`src/rtl/alarma_pkg.sv`:
```
// Shared definitions for the multi-channel alarm clock.
//   - channel state encoding
//   - time-of-day limits
//   - hh:mm wrap-around addition used when pushing a snooze target forward
package alarma_pkg;

    typedef enum logic [1:0] {
        ST_IDLE     = 2'd0,
        ST_ARMED    = 2'd1,
        ST_RINGING  = 2'd2,
        ST_SNOOZED  = 2'd3
    } state_t;

    localparam int MINUTES_PER_HOUR = 60;
    localparam int HOURS_PER_DAY    = 24;

    // Reset / "no time stored" marker values.
    localparam logic [5:0] MIN_INVALID  = 6'h3F;
    localparam logic [4:0] HOUR_INVALID = 5'h1F;

    typedef struct packed {
        logic [4:0] h;
        logic [5:0] m;
    } hm_t;

    // Adds delta minutes (0..59) to a valid time. A single carry is enough
    // because both operands are below 60; the hour wraps 23 -> 0.
    function automatic hm_t wrap_add(input hm_t t, input logic [5:0] delta);
        logic [6:0] m_sum;
        hm_t        r;
        m_sum = {1'b0, t.m} + {1'b0, delta};
        r     = t;
        if (m_sum >= 7'(MINUTES_PER_HOUR)) begin
            r.m = 6'(m_sum - 7'(MINUTES_PER_HOUR));
            if (t.h >= 5'(HOURS_PER_DAY - 1)) begin
                r.h = 5'd0;
            end else begin
                r.h = t.h + 5'd1;
            end
        end else begin
            r.m = m_sum[5:0];
        end
        return r;
    endfunction

endpackage

```
`src/rtl/alarma_canal.sv`:
```
// One alarm channel: stores set time, target time, snooze count and state.
// Ports:
//   clock, reset          - clock and synchronous active-high reset
//   tick                  - minute changed this cycle (from top)
//   minute_counter/ore_counter - current time
//   load                  - load strobe already decoded for this channel
//   minute_setare/ore_setare/enable_setare - values written by load
//   stop, snooze          - dismiss / snooze request for this channel
//   led                   - registered ringing indicator
//   armed                 - registered "state is not IDLE"
//   led_next              - value led takes on the next edge (for any_led)
module alarma_canal
    import alarma_pkg::*;
#(
    parameter int SNOOZE_MIN = 10,
    parameter int MAX_SNOOZE = 3
) (
    input  logic       clock,
    input  logic       reset,
    input  logic       tick,
    input  logic [5:0] minute_counter,
    input  logic [4:0] ore_counter,
    input  logic       load,
    input  logic [5:0] minute_setare,
    input  logic [4:0] ore_setare,
    input  logic       enable_setare,
    input  logic       stop,
    input  logic       snooze,
    output logic       led,
    output logic       armed,
    output logic       led_next
);

    state_t     state_reg, state_next;
    hm_t        set_reg, set_next;
    hm_t        tgt_reg, tgt_next;
    logic [3:0] cnt_reg, cnt_next;
    logic       led_reg;
    logic       armed_reg;
    logic       setting_valid;
    logic       time_match;
    logic       give_up;
    hm_t        tgt_snoozed;

    assign setting_valid = (minute_setare < 6'(MINUTES_PER_HOUR)) &&
                           (ore_setare < 5'(HOURS_PER_DAY));
    assign time_match    = (minute_counter == tgt_reg.m) && (ore_counter == tgt_reg.h);
    assign give_up       = (cnt_reg == 4'(MAX_SNOOZE));
    assign tgt_snoozed   = wrap_add(tgt_reg, 6'(SNOOZE_MIN));

    always_comb begin
        state_next = state_reg;
        set_next   = set_reg;
        tgt_next   = tgt_reg;
        cnt_next   = cnt_reg;

        if (load) begin
            set_next   = '{h: ore_setare, m: minute_setare};
            tgt_next   = '{h: ore_setare, m: minute_setare};
            cnt_next   = 4'd0;
            state_next = (enable_setare && setting_valid) ? ST_ARMED : ST_IDLE;
        end else if (stop && (state_reg == ST_RINGING || state_reg == ST_SNOOZED)) begin
            state_next = ST_ARMED;
            tgt_next   = set_reg;
            cnt_next   = 4'd0;
        end else if ((snooze || tick) && state_reg == ST_RINGING) begin
            // Explicit snooze or auto-snooze; once the budget is spent the
            // channel re-arms for the original time instead.
            if (give_up) begin
                state_next = ST_ARMED;
                tgt_next   = set_reg;
                cnt_next   = 4'd0;
            end else begin
                state_next = ST_SNOOZED;
                tgt_next   = tgt_snoozed;
                cnt_next   = cnt_reg + 4'd1;
            end
        end else if (tick && time_match &&
                     (state_reg == ST_ARMED || state_reg == ST_SNOOZED)) begin
            state_next = ST_RINGING;
        end
    end

    assign led_next = (state_next == ST_RINGING);

    always_ff @(posedge clock) begin
        if (reset) begin
            state_reg <= ST_IDLE;
            set_reg   <= '{h: HOUR_INVALID, m: MIN_INVALID};
            tgt_reg   <= '{h: HOUR_INVALID, m: MIN_INVALID};
            cnt_reg   <= 4'd0;
            led_reg   <= 1'b0;
            armed_reg <= 1'b0;
        end else begin
            state_reg <= state_next;
            set_reg   <= set_next;
            tgt_reg   <= tgt_next;
            cnt_reg   <= cnt_next;
            led_reg   <= led_next;
            armed_reg <= (state_next != ST_IDLE);
        end
    end

    assign led   = led_reg;
    assign armed = armed_reg;

endmodule

```
`src/rtl/alarma_multi.sv`:
```
// Multi-channel alarm clock top.
// Ports:
//   clock, reset               - clock and synchronous active-high reset
//   minute_counter, ore_counter - current time (mm 0..59, hh 0..23)
//   load, load_ch              - one-cycle strobe writing a setting to load_ch
//   minute_setare, ore_setare, enable_setare - setting written by load
//   stop, snooze               - per-channel dismiss / snooze (level)
//   led, armed                 - per-channel registered status
//   any_led                    - registered OR of all led bits
module alarma_multi
    import alarma_pkg::*;
#(
    parameter int N_CH       = 4,
    parameter int SNOOZE_MIN = 10,
    parameter int MAX_SNOOZE = 3,
    localparam int CW        = (N_CH > 1) ? $clog2(N_CH) : 1
) (
    input  logic            clock,
    input  logic            reset,
    input  logic [5:0]      minute_counter,
    input  logic [4:0]      ore_counter,
    input  logic            load,
    input  logic [CW-1:0]   load_ch,
    input  logic [5:0]      minute_setare,
    input  logic [4:0]      ore_setare,
    input  logic            enable_setare,
    input  logic [N_CH-1:0] stop,
    input  logic [N_CH-1:0] snooze,
    output logic [N_CH-1:0] led,
    output logic [N_CH-1:0] armed,
    output logic            any_led
);

    logic [5:0]      prev_minute_reg;
    logic            tick;
    logic [N_CH-1:0] led_next_vec;
    logic            any_led_reg;

    // Any change of the minute value counts as a tick; the 6'h3F reset value
    // makes the first cycle after reset a tick as well (harmless: all IDLE).
    assign tick = (minute_counter != prev_minute_reg);

    always_ff @(posedge clock) begin
        if (reset) begin
            prev_minute_reg <= MIN_INVALID;
            any_led_reg     <= 1'b0;
        end else begin
            prev_minute_reg <= minute_counter;
            // Built from the channels' next led values so any_led rises on
            // the same edge as the led bits themselves.
            any_led_reg     <= |led_next_vec;
        end
    end

    assign any_led = any_led_reg;

    generate
        for (genvar gi = 0; gi < N_CH; gi++) begin : g_canal
            alarma_canal #(
                .SNOOZE_MIN (SNOOZE_MIN),
                .MAX_SNOOZE (MAX_SNOOZE)
            ) u_canal (
                .clock          (clock),
                .reset          (reset),
                .tick           (tick),
                .minute_counter (minute_counter),
                .ore_counter    (ore_counter),
                .load           (load && (load_ch == CW'(gi))),
                .minute_setare  (minute_setare),
                .ore_setare     (ore_setare),
                .enable_setare  (enable_setare),
                .stop           (stop[gi]),
                .snooze         (snooze[gi]),
                .led            (led[gi]),
                .armed          (armed[gi]),
                .led_next       (led_next_vec[gi])
            );
        end
    endgenerate

endmodule

```
`config.mk`:
```
export PLATFORM = ihp-sg13g2
export DESIGN_NAME = alarma_multi
export DESIGN_NICKNAME = d
export VERILOG_FILES = /design/src/rtl/alarma_pkg.sv /design/src/rtl/alarma_canal.sv /design/src/rtl/alarma_multi.sv
export SDC_FILE = /design/constraint.sdc
export NUM_CORES = 1
export LEC_CHECK = 0
export BUFFER_PORTS_ARGS = -buffer_cell sg13g2_buf_4
export CORE_MARGIN = 20
export CORE_UTILIZATION = 55
export DETAILED_ROUTE_END_ITERATION = 8
export MAX_ROUTING_LAYER = Metal4
export PLACE_DENSITY_LB_ADDON = 0.2
export RECOVER_POWER = 25
export SLEW_MARGIN = 10
export SYNTH_ARGS = -nofsm -noshare
export SYNTH_HDL_FRONTEND = slang
export SYNTH_HIERARCHICAL = 1
export SYNTH_SLANG_ARGS = --single-unit
```
`constraint.sdc`:
```
create_clock -name clock -period 1.5 [get_ports clock]
set_input_delay 0.075 -clock clock [delete_from_list [all_inputs] [get_ports clock]]
set_output_delay 0.075 -clock clock [all_outputs]
set_load 0.005 [all_outputs]
```
* Yosys cells after proc, flatten, opt, wreduce, memory -nomap -nowiden
Index checks and enable logic that the tools add are counted.
Widths: inputs -> output; s select.
** Word-level totals
- Logic and storage cells :: 205
- Input bits :: 36
- RAM bits :: 0
- Memories kept :: 0
- Bits in read-only memories :: 0
- Flip-flop bits (word level) :: 127
- Latch bits :: 0
** Cells by class
- Multiplexer cells :: 53
- Shifts and indexed selects :: 0
- Bitwise operators :: 0
- Magnitude comparators :: 10
- Div/mod/pow operators :: 0
- Equality and inequality tests :: 32
- Reductions and logical operators :: 60
- Multiply operators :: 0
- Add/subtract/negate cells :: 16
** Operator list (number)
- $mux 11 :: 16
- $mux 2 :: 20
- $mux 5 :: 8
- $add 6x4->7 const B :: 4
- $eq 2x2->1 const B :: 14
- $ge 7x6->1 const B :: 4
- $logic_and 1x1->1 :: 26
- $eq 6x6->1 :: 4
- $mux 6 :: 4
- $sub 6x6->6 const B :: 4
- $add 5x1->5 const B :: 4
- $eq 5x5->1 :: 4
- $ge 5x5->1 const B :: 4
- $add 4x1->4 const B :: 4
- $eq 4x2->1 const B :: 4
- $mux 4 :: 4
- $reduce_bool 4->1 :: 4
- $logic_or 1x1->1 :: 12
- $reduce_bool 3->1 :: 4
- $reduce_or 3->1 :: 4
- $eq 2x1->1 const B :: 5
- $reduce_and 2->1 :: 4
- $reduce_bool 2->1 :: 4
- $lt 6x6->1 const B :: 1
- 5 further kinds :: 5

* Depth between registers and ports, before layout
- Depth in word-level cells :: 10
- Mapped depth :: 11
- Depth with buffers taken out :: 10

* Modules after synthesis
Netlist, hierarchy kept.
** Modules (own cells, without submodules)
- alarma_canal at g_canal[1].u_canal ... :: cells an instance 231, area an instance 3465.1 µm², instances 2
- alarma_canal at g_canal[3].u_canal :: cells an instance 236, area an instance 3546.9 µm², instances 1
- alarma_canal at g_canal[0].u_canal :: cells an instance 232, area an instance 3487.0 µm², instances 1
- alarma_multi :: cells an instance 30, area an instance 586.1 µm², instances 1

* Worst setup path after synthesis
OpenSTA, ideal clock, no wires.
- Path type :: reg-to-reg
- Start :: register prev_minute_reg[1]
- End :: register g_canal[1].u_canal/tgt_reg[10] (netlist bit)
- Period minus slack after synthesis :: 1.536 ns
- Data arrival time :: 1.398 ns
- Stages on the path, launching flop included :: 11
- Data required time :: 1.362 ns
- Slack :: -0.036 ns
- Cells stage by stage :: dfrbpq_1 xor2_1 nor4_1 nand3_1 nor2_1 o21ai_1 buf_2 o21ai_1 buf_4 nor2_2 a221oi_1
** On the way
- Longest elaborated chain between the ends :: 5
** RTL lines
- start, declared :: line alarma_multi.sv:34 : logic [5:0] prev_minute_reg;
- start signal, assigned :: line alarma_multi.sv:48 : prev_minute_reg <= minute_counter;
- $ne 6x6->1 :: line alarma_multi.sv:41 : assign tick = (minute_counter != prev_minute_reg);
- via tick :: line alarma_multi.sv:35 : logic tick;
- $logic_or 1x1->1 :: line alarma_canal.sv:66 : end else if ((snooze || tick) && state_reg == ST_RINGING) begin
- $logic_and 1x1->1 :: line alarma_canal.sv:66
- $reduce_bool 3->1 (no source line)
- $reduce_and 2->1 (no source line)
- end signal, assigned :: line alarma_canal.sv:90 : tgt_reg <= '{h: HOUR_INVALID, m: MIN_INVALID};
- end signal, assigned :: line alarma_canal.sv:97 : tgt_reg <= tgt_next;
- end, declared :: line alarma_canal.sv:36 : hm_t tgt_reg, tgt_next;
The timed path passes the listed nets, and every way through them passes these cells.
A chain may end at the register's enable or synchronous reset.

* Worst setup path in the final report
- Start :: register prev_minute_reg[3]
- End :: register g_canal[1].u_canal/tgt_reg[10] (netlist bit)
Same word-level chain as after synthesis.

==> metrics.txt <==
Final Max Slew Viols 0; final WL 31.7 mm; largest net degree at the start of global routing 17; share of layout cells above drive strength 1 between 10% and 20%; Well Taps 0; area of the multi-input gates between 0.007 and 0.008 mm^2; final hold viol count 0; post-layout total power approximately 9.8 mW; post-synthesis average cell area 15.2 um^2; final worst path period need ~1.6 ns; fin crit share 109%; die area approximately 0.04 mm^2; CTS Buffer Depth 3; CP Cell Sequence xor2_1 -> nor4_2 -> nand3_1 -> buf_2 -> buf_4 -> nor2_2 -> o21ai_1 -> buf_2 -> o21ai_1 -> buf_8 -> nor2_2 -> a221oi_1; port buffer count 44; Pwr Density 534 mW/mm^2; first-pass GRT wire length a little under 50 mm; Worst setup EP type register; root buffer cell buf_8; Sink Count around 130; Fillers 1223; post-route setup slack -0.137 ns; all-layer global routing usage 14.2%; P&R area growth vs syn 26.0%; Distinct cells, synth 40; crit path max-delay cell type nor4_2; CP top delay family simple AND/OR/NAND/NOR gates; Worst Skew approximately 0.0073 ns; Synth Instances 960; CTS tree built; # setup viols final 56; DRC 0; initial core utilization a little under three fifths; Worst-Margin Slew ~0.46 ns; CP peak stage delay about 0.22 ns; RSZ-0062 raised after global routing yes; # rows 42; Core Region ~0.026 mm^2; Via density just over 6; total global routing overflow 0; nets@finish roughly 1300; Die Ht around 200 um; Seq. cell area 0.00622 mm^2; status complete, but fails checks; Die Wd 203 um; HPWL after DPL roughly 23 mm; violated checks max-fanout violations, negative setup slack; Antenna Violating Nets Remaining 0; DRT iter0 DRCs 560; Leak 592 nW; fin cells between 1000 and 1500; vias in the first global route 7508; worst relative slew slack between 80 and 90%; initial antenna violation count 0; Arr. time, crit path roughly 1.9 ns; Synth Warn # 7; Highest Clock Rate just over 0.6 GHz; Clock transition at path regs ~0.020 ns; Placer Congestion between 0.6 and 0.7; wire per inst about 25 um; H-Tree Depth 5; Antenna Diode Count 0; buffers plus inverters on the worst setup path 4; clock latency reported for the late side of the worst-skew pair between 0.3 and 0.4 ns; #FFs+latches synth 127; CP Data Required Time between 1.5 and 2 ns; vias post-DR slightly below 8000; Max VDD drop ~17 mV; CTS Buf Count 49; register area share after synthesis around 43%; Inst Count DP approximately 1200; startpoint type of the worst setup path register; Post-Syn Area 0.0146 mm^2; pins over their fanout limit 1; I/O Pins 45; first-pass iteration count of the detailed router 4; setup TNS -3.41 ns; commonest cells after routing, fill and taps aside dfrbpq_1 (127), tiehi (127), o21ai_1 (93); critical path class reg2reg; worst min path class in2reg; maximum fanout along the worst path 8; max-cap viol count 0
==> logic make-up (layout without fill, tap and decap cells) <==
logic type	count (synthesis)	count (layout)	synth area share, %
xor+xnor	69	69	6.88
other cells	5	127	0.249
flops	127	127	42.8
buf+inv	94	276	6.23
mux	7	7	0.885
compound gates	277	277	19.8
simple gates	381	381	23.2
==> worst paths after layout <==
check | from | cells after the start | slack [ns] | endpoint
max | prev_minute_reg[3] | 12 | -0.14 | g_canal[1].u_canal/tgt_reg[10]
min | stop[2] | 4 | 0.03 | g_canal[2].u_canal/cnt_reg[2]
max reg2reg | prev_minute_reg[3] | 12 | -0.14 | g_canal[1].u_canal/tgt_reg[10]
min reg2reg | g_canal[0].u_canal/set_reg[7] | 2 | 0.29 | g_canal[0].u_canal/set_reg[7]
==> metal layers <==
metal   global-route usage [%]  wire (um)  vias to the layer above  part of all wire [%]
Metal5                       -          0                        -                     0
Metal3                    16.1      13700                      304                    43
Metal2                    25.7      16200                     3513                    51
Metal4                   0.161       1790                        0                   5.6
Metal1                       -          -                     3945                     -
==> cell type report <==
type / instances / area share (%)
clock buffer: 49 / 8.21
clock inverter: 1 / 0.0297
inverter: 49 / 1.46
multi-input combinational: 734 / 41.2
sequential: 127 / 33.9
tie: 127 / 5.03
timing repair buffer: 177 / 10.2
==> synth_stat cells <==
library cell	number	share of area, %
inv_1	48	1.8
a21o_1	24	2.1
buf_1	19	0.95
or4_1	2	0.20
a21oi_2	6	0.60
inv_2	1	0.050
xnor2_1	57	5.7
nand2b_1	24	1.5
nor2b_1	22	1.4
buf_4	6	0.60
or3_2	1	0.10
nor4_2	2	0.30
nor2_2	9	0.67
tiehi	5	0.25
nand2b_2	2	0.20
a221oi_1	32	3.2
nand4_1	17	1.3
nor4_1	9	0.67
buf_2	4	0.25
nand2_2	1	0.075
or2_1	14	0.87
and2_1	34	2.1
nor2_1	80	4.0
a21o_2	2	0.20
mux2_1	6	0.75
a22oi_1	33	2.5
nor3_2	4	0.45
nand2_1	81	4.0
dfrbpq_1	127	43
nand3_1	26	1.6
o21ai_1	93	5.8
mux2_2	1	0.14
xor2_1	12	1.2
nand3b_1	6	0.52
buf_8	16	2.6
nor3_1	33	2.1
a21oi_1	87	5.4
and3_1	1	0.087
or3_1	10	0.87
or2_2	3	0.22
==> stage by stage <==
stage | utilization [%] | hold WS [ns] | worst slack, ns | instance area, um^2
after floorplan | - | 0.131 | -0.0292 | 15400
after global placement | 63.4 | 0.282 | -0.112 | 16300
after detailed placement | 63.4 | 0.285 | -0.153 | 16300
after CTS | 70.1 | 0.00814 | -0.0446 | 18000
after global routing | 71.2 | 0.0273 | -0.221 | 18300
final | 71.2 | 0.0305 | -0.137 | 18300
==> tightest hold or removal path, stage by stage <==
cell     delay (ns)
buf_4          0.08
a21oi_2        0.08
nand2_1        0.09
a21oi_1        0.04
==> timing repair <==
action,4_1_cts,5_1_grt
endpoints found under the setup margin,61,76
hold buffers,8,0
endpoints found under the hold margin,19,0
pin swaps,10,32
resized for setup,14,41
cloned,0,0
setup buffers,2,14
==> power by group <==
group / switching (mW) / internal (mW)
clock network: 1.28 / 3.16
logic: 0.459 / 0.332
registers: 0.0877 / 4.47
No activity file was read; power rests on OpenSTA's default activity.
